$ cat src/rtl/play_sequencer_pkg.sv
// Shared state encoding and default timing constants for the playback sequencer.
package play_sequencer_pkg;

    typedef enum logic [2:0] {
        S_IDLE  = 3'd0,
        S_PLAY  = 3'd1,
        S_PAUSE = 3'd2,
        S_GAP   = 3'd3,
        S_NEXT  = 3'd4
    } state_t;

    localparam int GAP_CYCLES_DEFAULT = 50000000;
    localparam int GAP_BITS_DEFAULT   = 26;

endpackage

$ cat src/rtl/play_sequencer_gap.sv
// Inter-song gap counter: clear/enable counter with terminal count at GAP_CYCLES-1.
module play_sequencer_gap
    import play_sequencer_pkg::*;
#(
    parameter int GAP_CYCLES = GAP_CYCLES_DEFAULT,
    parameter int GAP_BITS   = GAP_BITS_DEFAULT
) (
    input  logic clk,
    input  logic reset,
    input  logic clear,
    input  logic enable,
    output logic tc
);

    logic [GAP_BITS-1:0] count_q;
    logic [GAP_BITS-1:0] count_d;

    // Next count: clear wins over enable, otherwise hold
    always_comb begin
        count_d = count_q;
        if (clear) begin
            count_d = {GAP_BITS{1'b0}};
        end else if (enable) begin
            count_d = count_q + GAP_BITS'(1);
        end else begin
            count_d = count_q;
        end
    end

    // Counter register
    always_ff @(posedge clk) begin
        if (reset) begin
            count_q <= {GAP_BITS{1'b0}};
        end else begin
            count_q <= count_d;
        end
    end

    assign tc = (count_q == GAP_BITS'(GAP_CYCLES - 1));

endmodule

$ cat src/rtl/play_sequencer.sv
// Playback controller: turns button pulses into song index, play level and
// reader restart pulses, with a silent gap and optional repeat between songs.
module play_sequencer
    import play_sequencer_pkg::*;
#(
    parameter int NUM_SONGS  = 4,
    parameter int SONG_BITS  = 2,
    parameter int GAP_CYCLES = GAP_CYCLES_DEFAULT,
    parameter int GAP_BITS   = GAP_BITS_DEFAULT
) (
    input  logic                 clk,
    input  logic                 reset,
    input  logic                 play_pause,
    input  logic                 next,
    input  logic                 loop_mode,
    input  logic                 song_done,
    output logic [SONG_BITS-1:0] song,
    output logic                 play,
    output logic                 restart,
    output logic                 gap_active
);

    state_t               state_q, state_d;
    logic [SONG_BITS-1:0] song_q, song_d;
    logic                 adv_q, adv_d;
    logic                 resume_q, resume_d;
    logic                 play_q, restart_q, gap_active_q;
    logic                 gap_tc;

    play_sequencer_gap #(
        .GAP_CYCLES (GAP_CYCLES),
        .GAP_BITS   (GAP_BITS)
    ) u_gap (
        .clk    (clk),
        .reset  (reset),
        .clear  (state_q != S_GAP),
        .enable (state_q == S_GAP),
        .tc     (gap_tc)
    );

    // Next-state, advance/resume bookkeeping and song update
    always_comb begin
        state_d  = state_q;
        adv_d    = adv_q;
        resume_d = resume_q;
        song_d   = song_q;
        case (state_q)
            S_IDLE: begin
                if (next) begin
                    state_d  = S_NEXT;
                    adv_d    = 1'b1;
                    resume_d = 1'b0;
                end else if (play_pause) begin
                    state_d = S_PLAY;
                end else begin
                    state_d = S_IDLE;
                end
            end
            S_PLAY: begin
                if (next) begin
                    state_d  = S_NEXT;
                    adv_d    = 1'b1;
                    resume_d = 1'b1;
                end else if (play_pause) begin
                    state_d = S_PAUSE;
                end else if (song_done) begin
                    state_d = S_GAP;
                end else begin
                    state_d = S_PLAY;
                end
            end
            S_PAUSE: begin
                if (next) begin
                    state_d  = S_NEXT;
                    adv_d    = 1'b1;
                    resume_d = 1'b0;
                end else if (play_pause) begin
                    state_d = S_PLAY;
                end else begin
                    state_d = S_PAUSE;
                end
            end
            S_GAP: begin
                if (next) begin
                    state_d  = S_NEXT;
                    adv_d    = 1'b1;
                    resume_d = 1'b1;
                end else if (gap_tc) begin
                    state_d  = S_NEXT;
                    adv_d    = ~loop_mode;
                    resume_d = 1'b1;
                end else begin
                    state_d = S_GAP;
                end
            end
            S_NEXT: begin
                // Index changes here so it lands together with play, ahead of note 0
                if (adv_q) begin
                    if (song_q == SONG_BITS'(NUM_SONGS - 1)) begin
                        song_d = {SONG_BITS{1'b0}};
                    end else begin
                        song_d = song_q + SONG_BITS'(1);
                    end
                end else begin
                    song_d = song_q;
                end
                if (resume_q) begin
                    state_d = S_PLAY;
                end else begin
                    state_d = S_PAUSE;
                end
            end
            default: begin
                state_d = S_IDLE;
            end
        endcase
    end

    // State, song and Moore-decoded output registers
    always_ff @(posedge clk) begin
        if (reset) begin
            state_q      <= S_IDLE;
            song_q       <= {SONG_BITS{1'b0}};
            adv_q        <= 1'b0;
            resume_q     <= 1'b0;
            play_q       <= 1'b0;
            restart_q    <= 1'b0;
            gap_active_q <= 1'b0;
        end else begin
            state_q      <= state_d;
            song_q       <= song_d;
            adv_q        <= adv_d;
            resume_q     <= resume_d;
            play_q       <= (state_d == S_PLAY);
            restart_q    <= (state_d == S_NEXT);
            gap_active_q <= (state_d == S_GAP);
        end
    end

    assign song       = song_q;
    assign play       = play_q;
    assign restart    = restart_q;
    assign gap_active = gap_active_q;

endmodule

$ cat config.mk
export PLATFORM = ihp-sg13g2
export DESIGN_NAME = play_sequencer
export DESIGN_NICKNAME = d
export VERILOG_FILES = /design/src/rtl/play_sequencer_pkg.sv /design/src/rtl/play_sequencer_gap.sv /design/src/rtl/play_sequencer.sv
export SDC_FILE = /design/constraint.sdc
export NUM_CORES = 1
export LEC_CHECK = 0
export BUFFER_PORTS_ARGS = -buffer_cell sg13g2_buf_4
export CORE_MARGIN = 30
export CORE_UTILIZATION = 43
export CTS_BUF_LIST = sg13g2_buf_4
export CTS_CLUSTER_DIAMETER = 150
export DETAILED_ROUTE_END_ITERATION = 12
export GPL_TIMING_DRIVEN = 0
export PLACE_DENSITY_LB_ADDON = 0.1
export SETUP_SLACK_MARGIN = 0.2
export SLEW_MARGIN = 20
export SYNTH_ARGS = -nofsm -noshare
export SYNTH_HDL_FRONTEND = slang
export SYNTH_SLANG_ARGS = --single-unit
$ cat constraint.sdc
create_clock -name clk -period 3.35 [get_ports clk]
set_input_delay 0.335 -clock clk [delete_from_list [all_inputs] [get_ports clk]]
set_output_delay 0.335 -clock clk [all_outputs]
set_load 0.02 [all_outputs]
Yosys cells after proc, flatten, opt, wreduce, memory -nomap -nowiden --
Index checks and enable logic that the tools add are counted.
Storage, ports and cells: output and inout port bits 5, input port bits 6, bits in latches 0, logic and storage cells 54, memories kept 0, flip-flop bits (word level) 36, RAM bits 0, bits in read-only memories 0
Cells by class: muxes and demuxes 20, multiply operators 0, bitwise logic cells 1, equal/unequal tests 14, div/mod/pow operators 0, add/sub/neg operators 2, shift-type cells 0, magnitude comparators 0, reduce and logical (&&, ||, !) cells 9
Operators by type and width (count):
- $add 26x1->26 const B | 1
- $eq 26x26->1 const B | 1
- $mux 3 | 5
- $pmux 3 s5 | 1
- $mux 2 | 5
- $eq 3x2->1 const B | 3
- $mux 1 | 7
- $eq 3x1->1 const B | 2
- $eq 3x3->1 const B | 2
- $ne 2x1->1 const B | 2
- $reduce_and 4->1 | 1
- $reduce_or 2->1 | 2
- $logic_not 3->1 | 1
- $ne 3x2->1 const B | 1
- $ne 3x3->1 const B | 1
- $pmux 1 s3 | 1
- $reduce_and 3->1 | 1
- $reduce_bool 3->1 | 1
- $reduce_or 3->1 | 1
- $add 2x1->2 const B | 1
- $eq 2x2->1 const B | 1
- $ne 2x2->1 const B | 1
- $pmux 1 s2 | 1
- $reduce_and 2->1 | 1
- 2 further kinds | 2

Logic depth before layout (Yosys ltp) --
Gate-level depths: netlist of run 1.
word-level depth 5, depth in mapped cells 6, mapped depth without buffers 5

Hierarchy --
A second synthesis of run 1 with hierarchy kept.
Second synthesis, totals: cells, all modules 208, area total of the unflattened synthesis 3498.1 µm²
By module, submodules not included:
- play_sequencer_gap | cells an instance 155, seq. area each 1273.7 µm², area an instance 2623.6 µm², times used 1
- play_sequencer | cells an instance 53, seq. area each 440.9 µm², area an instance 874.5 µm², times used 1

Worst setup path after synthesis of run 1 --
No wires, ideal clock.
kind input port to flip-flop, start in reset, end reg state_q[1], arrival 0.994 ns, slack 2.227 ns, stages on the path 6, library setup time 0.129 ns, cells stage by stage buf_1 or2_1 or2_1 buf_1 or3_1 o21ai_1
RTL lines:
- from (decl) | RTL line play_sequencer.sv:12 | input logic reset,
- to (signal assigned) | RTL line play_sequencer.sv:130 | state_q <= state_d;
- to (decl) | RTL line play_sequencer.sv:23 | state_t state_q, state_d;

Worst setup path in the final report of run 1 --
start reg u_gap.count_q[0], end reg u_gap.count_q[21]
On the way: cells in the longest elaborated chain, start to end 1
Ends and longest elaborated chain:
- from (decl) | RTL line play_sequencer_gap.sv:15 | logic [GAP_BITS-1:0] count_q;
- from (signal assigned) | RTL line play_sequencer_gap.sv:33 | count_q <= {GAP_BITS{1'b0}};
- from (signal assigned) | RTL line play_sequencer_gap.sv:35 | count_q <= count_d;
- $add 26x1->26 | RTL line play_sequencer_gap.sv:24 | count_d = count_q + GAP_BITS'(1);
Every way passes these cells. A chain may end at the register's enable or synchronous reset.

==> results of run 1 <==
per-layer routing:
metal / wire length, µm / GRT usage / vias up
Metal3: 1990 / 0.0524 / 9
Metal1: - / - / 738
Metal4: 21 / 0 / 0
Metal2: 2630 / 0.0788 / 565
Metal5: 0 / 0 / -
state kept, by name, indices dropped and copies added (netlist names):
| register | cells |
|---|---|
| play | 1 |
| gap_active | 1 |
| adv_q | 1 |
| u_gap.count_q | 26 |
| resume_q | 1 |
| state_q | 3 |
| song | 2 |
tightest hold or removal path, cell delays in order:
cell and delay (ns):
buf_4 0.07, inv_1 0.03, a21oi_1 0.05
per-stage QoR:
stage                     hold WS [ns]  worst slack, ns  power, µW  area (µm²)
after detailed placement         0.317             1.82        602        3650
after global routing             0.285             1.86        824        3810
after global placement           0.299             2.07        600        3600
after floorplan                  0.281             2.23        593        3470
after CTS                        0.291             1.94        804        3810
final                            0.293             1.96        796        3810
cell families after synthesis:
kind of cell	share of synthesized area
XOR/XNOR	0.121
AO/OA/AOI/OAI	0.0337
AND/OR/NAND/NOR	0.276
flip-flops	0.532
multiplexers	0.00562
buffers and inverters	0.0298
other	0.00225
final cells by class:
type | instances | area share
Multi-Input combinational cell | 134 | 0.369
Clock inverter | 5 | 0.00714
Inverter | 7 | 0.0100
Clock buffer | 9 | 0.0343
Tie cell | 35 | 0.0666
Timing Repair Buffer | 16 | 0.0476
Sequential cell | 35 | 0.450
Buffer | 7 | 0.0152
layout by cell type (no fill, tap or decap):
| cell | instances |
|---|---|
| nor4_1 | 7 |
| nor3_1 | 7 |
| o21ai_1 | 5 |
| and3_1 | 3 |
| nand2b_2 | 1 |
| tiehi | 35 |
| or2_1 | 5 |
| xor2_1 | 8 |
| inv_1 | 12 |
| and4_2 | 1 |
| buf_4 | 19 |
| nor4_2 | 3 |
| nand3_1 | 7 |
| a221oi_1 | 1 |
| xnor2_1 | 19 |
| nand4_1 | 3 |
| a22oi_1 | 2 |
| mux2_1 | 1 |
| nor2_1 | 33 |
| nand2b_1 | 2 |
| or3_1 | 1 |
| nor2b_1 | 3 |
| and4_1 | 4 |
| and2_1 | 2 |
| dfrbpq_1 | 35 |
| buf_1 | 13 |
| nand3b_1 | 1 |
| nand2_1 | 12 |
| a21oi_1 | 3 |
worst paths after layout:
check                         start  slack, ns           endpoint  cells after the start
setup / recovery   u_gap.count_q[0]       1.96  u_gap.count_q[21]                      7
setup reg to reg   u_gap.count_q[0]       1.96  u_gap.count_q[21]                      7
hold reg to reg   u_gap.count_q[22]       0.33  u_gap.count_q[22]                      2
hold / removal                 next       0.29         state_q[2]                      3
power by group:
group	internal, µW	switching [µW]
Sequential	569	2.13
Clock	103	97.6
Combinational	9.58	14.4
==> run_results.csv, run 1 <==
group,metric,value,unit
clock_tree,clk_path_buf_depth,2,
hold_path,min_path_type,"input port to flop",
pwr,vdd_drop_max,2.33,mV
cells_and_area,instances_no_fill,248,
grt,overflow,0,
sta,drv_fanout,0,
sta,finalMaxSlewViolations,0,
sta,fin_crit_sh,0.414,
sta,worstMarginPinSlew,0.254,ns
clock_tree,cts.sinks,35,
clock_tree,cts_resized,0,
synthesis,synth.most_common_cell,"dfrbpq_1",
route,first_pass_iters,4,
synthesis,yosys.area.top_type,"dfrbpq_1",
sta,max_freq,722,MHz
synthesis,synth_seq_cells,35,
critical_path,cp_slowest_stage_delay,0.23,ns
critical_path,crit_family,"simple AND/OR/NAND/NOR gates",
pwr,pwr_density_cell,209,nW/µm²
cells_and_area,nFillCells,409,
synthesis,synth_warnings,1,
floorplan,taps,0,
sta,fin_setup_tns,0,ns
critical_path,arrival,1.49,ns
synthesis,netlist_top_cells_count,"dfrbpq_1 (35), nor2_1 (33), xnor2_1 (19)",
clock_tree,cts_inserted_buffers,9,
route,drt-initial-drc-count,54,
sta,rsz0062_at_grt,"no",
cells_and_area,n_antenna_cell,0,
grt,grt_usage,0.0321,
sta,period_needed,1.39,ns
clock_tree,clk_latency,0.22,ns
placed_design,gp_congestion,0.472,
sta,relSlewSlack,0.899,
floorplan,die_y,147,µm
critical_path,crit_slowest_cell,"dfrbpq_1",
cells_and_area,fin_util,0.534,
floorplan,die_width,147,µm
synthesis,synth_flop_cell,"dfrbpq_1",
grt,antenna_found_initial,0,
placed_design,dp.cells,234,
placed_design,dp_hpwl,3.63,mm
synthesis,avgSynthCellArea,17.5,µm²
grt,grt_pass1_vias,1379,
critical_path,cp_max_fo,8,
route,vias_per_cell,5.29,
floorplan,core_area,7150,µm²
cells_and_area,drive_above_1_share,0.0968,
floorplan,ios,11,
clock_tree,htreeDepth,3,
critical_path,start_kind,"flop",
flow_run,max_cap_violations,0,
critical_path,critical_path_class,"flop to flop",
pwr,p_leak,0.220,µW
synthesis,synth_area,3230,µm²
clock_tree,root_buffer,"buf_4",
grt,grt_pass1_wl,7.90,mm
clock_tree,cts_tree,"built",
floorplan,rows,22,
clock_tree,clk_pin_slew,0.04,ns
critical_path,worstPathRequired,3.46,ns
status,status,"completed",
critical_path,critPathCaptureType,"flop",
route,wl,4.64,mm
clock_tree,cts_setup_buffers,0,
route,num_vias,1312,
cells_and_area,syn_to_final_growth,18.2,%
sta,setup_viol,0,
cells_and_area,multi_input_area,1410,µm²
clock_tree,postCtsHoldBufs,0,
critical_path,path_buf_inv,2,
floorplan,die-area,21500,µm²
route,final_antenna_net_count,0,
synthesis,synth_top_area_frac,0.532,
grt,grt_max_degree,9,
route,route.detailed.drc,0,
placed_design,numPortBuffers,9,
synthesis,yosysUniqueCellTypes,29,
synthesis,yosysSeqAreaShare,0.532,
cells_and_area,seq_area,1710,µm²
cells_and_area,fin_nets,251,
floorplan,start_util,0.451,
sta,hold_viol_final,0,
synthesis,netlist_instances,184,
synthesis,synthTopCellsByArea,"dfrbpq_1 (53%), xnor2_1 (8.5%), nor2_1 (7.4%), xor2_1 (3.6%), nand2_1 (2.7%)",
critical_path,crit_chain,"and4_2, nand3_1, buf_4, buf_1, nor4_2, xnor2_1, nor2_1",
route,wl_per_cell,18.7,µm
sta,skew,0.00351,ns
No activity file was read; power rests on OpenSTA's default activity.
==> run 2: changes to the inputs <==
ABC_AREA = 1   (was default)
clock period = 1.3 ns   (was 3.35 ns; I/O delays follow)
==> run_results.csv, run 2 <==
group,metric,value,unit
synthesis,synth.most_common_cell,"dfrbpq_1",
critical_path,arrival,1.74,ns
sta,finalWorstSetupSlack,-0.326,ns
critical_path,crit_slowest_cell,"dfrbpq_2",
floorplan,taps,0,
cells_and_area,syn_to_final_growth,39.0,%
critical_path,critPathLaunch,"u_gap.count_q[1]",
floorplan,core_area,6950,µm²
critical_path,r2r_start,"u_gap.count_q[1]",
pwr,power.total,2070,µW
grt,grt_usage,0.0369,
critical_path,critPathCaptureType,"flop",
clock_tree,clk_pin_slew,0.04,ns
critical_path,path_buf_inv,12,
placed_design,dp_hpwl,3.43,mm
pwr,seqPwrFrac,0.712,
clock_tree,cts.sinks,35,
critical_path,crit_chain,"nand3_1, nor3_2, nand4_1, buf_2, nor3_2, buf_1, buf_1, buf_1, buf_1, buf_1, buf_1, buf_1, buf_1, buf_1, buf_1, buf_1, nor3_1",
sta,rsz0062_at_grt,"yes",
sta,worstMarginPinSlew,0.166,ns
cells_and_area,regMostFlops,"u_gap.count_q",
sta,fin_crit_sh,1.25,
critical_path,cp_slowest_stage_delay,0.20,ns
status,violations,"setup timing",
pwr,p_leak,0.185,µW
synthesis,yosys.area.top_type,"dfrbpq_1",
floorplan,die_y,144,µm
synthesis,synth_seq_cells,35,
flow_run,max_cap_violations,0,
route,final_antenna_net_count,0,
clock_tree,root_buffer,"buf_4",
sta,period_needed,1.63,ns
cells_and_area,fin_nets,315,
sta,relSlewSlack,0.934,
sta,max_freq,615,MHz
sta,skew,0.00591,ns
synthesis,avgSynthCellArea,15.7,µm²
synthesis,yosysSeqAreaShare,0.567,
route,vias_per_cell,4.89,
critical_path,rrSetupSlack,-0.33,ns
critical_path,crit_family,"buffers and inverters",
synthesis,synthTopCellsByArea,"dfrbpq_1 (57%), nor2_1 (6.2%), nand2_1 (5.8%), inv_1 (4.7%), a21oi_1 (4.5%)",
route,wl_metal4,262,µm
route,num_vias,1537,
floorplan,die-area,20700,µm²
cells_and_area,final_cell_mix,"buf_1 (49), tiehi (35), dfrbpq_1 (31), inv_1 (29), buf_4 (19)",
critical_path,crit_end,"u_gap.count_q[9]",
cells_and_area,drive_above_1_share,0.229,
pwr,vdd_drop_max,9.33,mV
clock_tree,cts_inserted_buffers,9,
cells_and_area,final_common_cell,"buf_1",
pwr,pwr-share-comb,0.030,
critical_path,cp_max_fo,3,
route,route.layer.metal2.wl,3.18,mm
grt,grt_pass1_wl,8.14,mm
grt,antenna_found_initial,0,
synthesis,synth_area,3020,µm²
route,route.detailed.drc,0,
sta,setup_viol,25,
clock_tree,clk_latency,0.23,ns
synthesis,netlist_instances,193,
synthesis,yosysUniqueCellTypes,21,
synthesis,synth_top_area_frac,0.567,
placed_design,numPortBuffers,10,
pwr,pwr-share-clk,0.258,
critical_path,rr_worst_depth,17,
placed_design,dp.cells,240,
route,first_pass_iters,4,
sta,hold_viol_final,0,
critical_path,start_kind,"flop",
floorplan,die_width,144,µm
synthesis,netlist_top_cells_count,"dfrbpq_1 (35), inv_1 (26), nor2_1 (26)",
cells_and_area,largest_reg_flops,26,
pwr,swShare,0.149,
synthesis,synth_warnings,1,
sta,drv_fanout,0,
pwr,netSwitchingPower,309,µW
clock_tree,clk_path_buf_depth,2,
cells_and_area,instances_no_fill,314,
critical_path,r2r_end,"u_gap.count_q[9]",
grt,grt_max_degree,9,
floorplan,ios,11,
clock_tree,htreeDepth,3,
pwr,power.internal,1760,µW
critical_path,path_depth,17,
route,wl_per_cell,17.1,µm
sta,finalMaxSlewViolations,0,
cells_and_area,n_antenna_cell,0,
route,wl,5.37,mm
pwr,pwr_density_cell,493,nW/µm²
floorplan,start_util,0.435,
route,top_layer,"Metal4",
route,dr_wl_metal3,1.92,mm
critical_path,cp_common_cell,"buf_1",
grt,overflow,0,
route,drt-initial-drc-count,92,
critical_path,critical_path_class,"flop to flop",
grt,grt_pass1_vias,1447,
critical_path,worstPathRequired,1.42,ns
status,status,"finished with violations",
clock_tree,cts_tree,"built",
hold_path,min_path_type,"input port to flop",
placed_design,gp_congestion,0.470,
floorplan,rows,22,
synthesis,synth_flop_cell,"dfrbpq_1",
==> run 2: cell types whose count changed in the layout (fill, tap and decap cells not counted), moves of 10 or more <==
cell	delta
buf_1	+36
xnor2_1	-19
inv_1	+17
nor2_1	-15
buf_2	+12
a21oi_1	+10
nand2_2	+10
==> run 2: area by class of cell <==
type,instances,area (µm²)
Buffer,1,9.07
Clock buffer,9,131
Fill cell,399,2740
Inverter,26,149
Timing Repair Buffer,71,624
Clock inverter,7,38.1
Sequential cell,35,1720
Tie cell,35,254
Multi-Input combinational cell,130,1280
==> run 2: worst min path at each step <==
stage	startpoint	end	slack, ns	cells after the start
floorplan	reset	state_q[0]	0.19	1
global placement	u_gap.count_q[0]	u_gap.count_q[0]	0.26	1
detailed placement	u_gap.count_q[0]	u_gap.count_q[0]	0.26	1
CTS	reset	state_q[2]	0.05	2
global route	reset	state_q[2]	0.04	2
finish	reset	state_q[2]	0.05	2
==> run 2: repair_timing <==
| item | CTS | global route |
|---|---|---|
| pin swaps | 19 | 20 |
| endpoints found under the setup margin | 32 | 31 |
| hold buffers | 0 | 0 |
| setup buffers | 44 | 14 |
| resized for setup | 18 | 21 |
==> run 2: logic make-up (layout without fill, tap and decap cells) <==
group                  Yosys count  count (layout)  synth area share
AO/OA/AOI/OAI                   31              31            0.0948
AND/OR/NAND/NOR                 99              99             0.287
buffers and inverters           27             114            0.0492
flip-flops                      35              35             0.567
other                            1              35           0.00240
==> run 2: routing by layer <==
metal   track usage  vias up
Metal1            -      870
Metal2        0.104      618
Metal3       0.0489       49
Metal4      0.00113        0
Metal5            0        -
==> run 2: through the flow <==
stage / area [µm²] / hold slack [ns] / utilization / setup WS [ns] / TNS [ns]
2_1_floorplan: 3310 / 0.186 / - / -0.223 / -1.50
3_3_place_gp: 3450 / 0.258 / 0.497 / -0.516 / -4.98
3_5_place_dp: 3470 / 0.258 / 0.500 / -0.568 / -6.07
4_1_cts: 4030 / 0.0526 / 0.580 / -0.292 / -4.83
5_1_grt: 4200 / 0.0383 / 0.605 / -0.452 / -8.76
6_report: 4200 / 0.0549 / 0.605 / -0.326 / -5.71
==> run 2: power by group through the flow <==
stage          sequential, µW  combinational (µW)  clock, µW
2_1_floorplan            1490                30.5          0
6_report                 1470                61.9        535
3_3_place_gp             1490                53.5          0
3_5_place_dp             1490                53.6          0
5_1_grt                  1470                69.5        604
4_1_cts                  1470                57.6        555
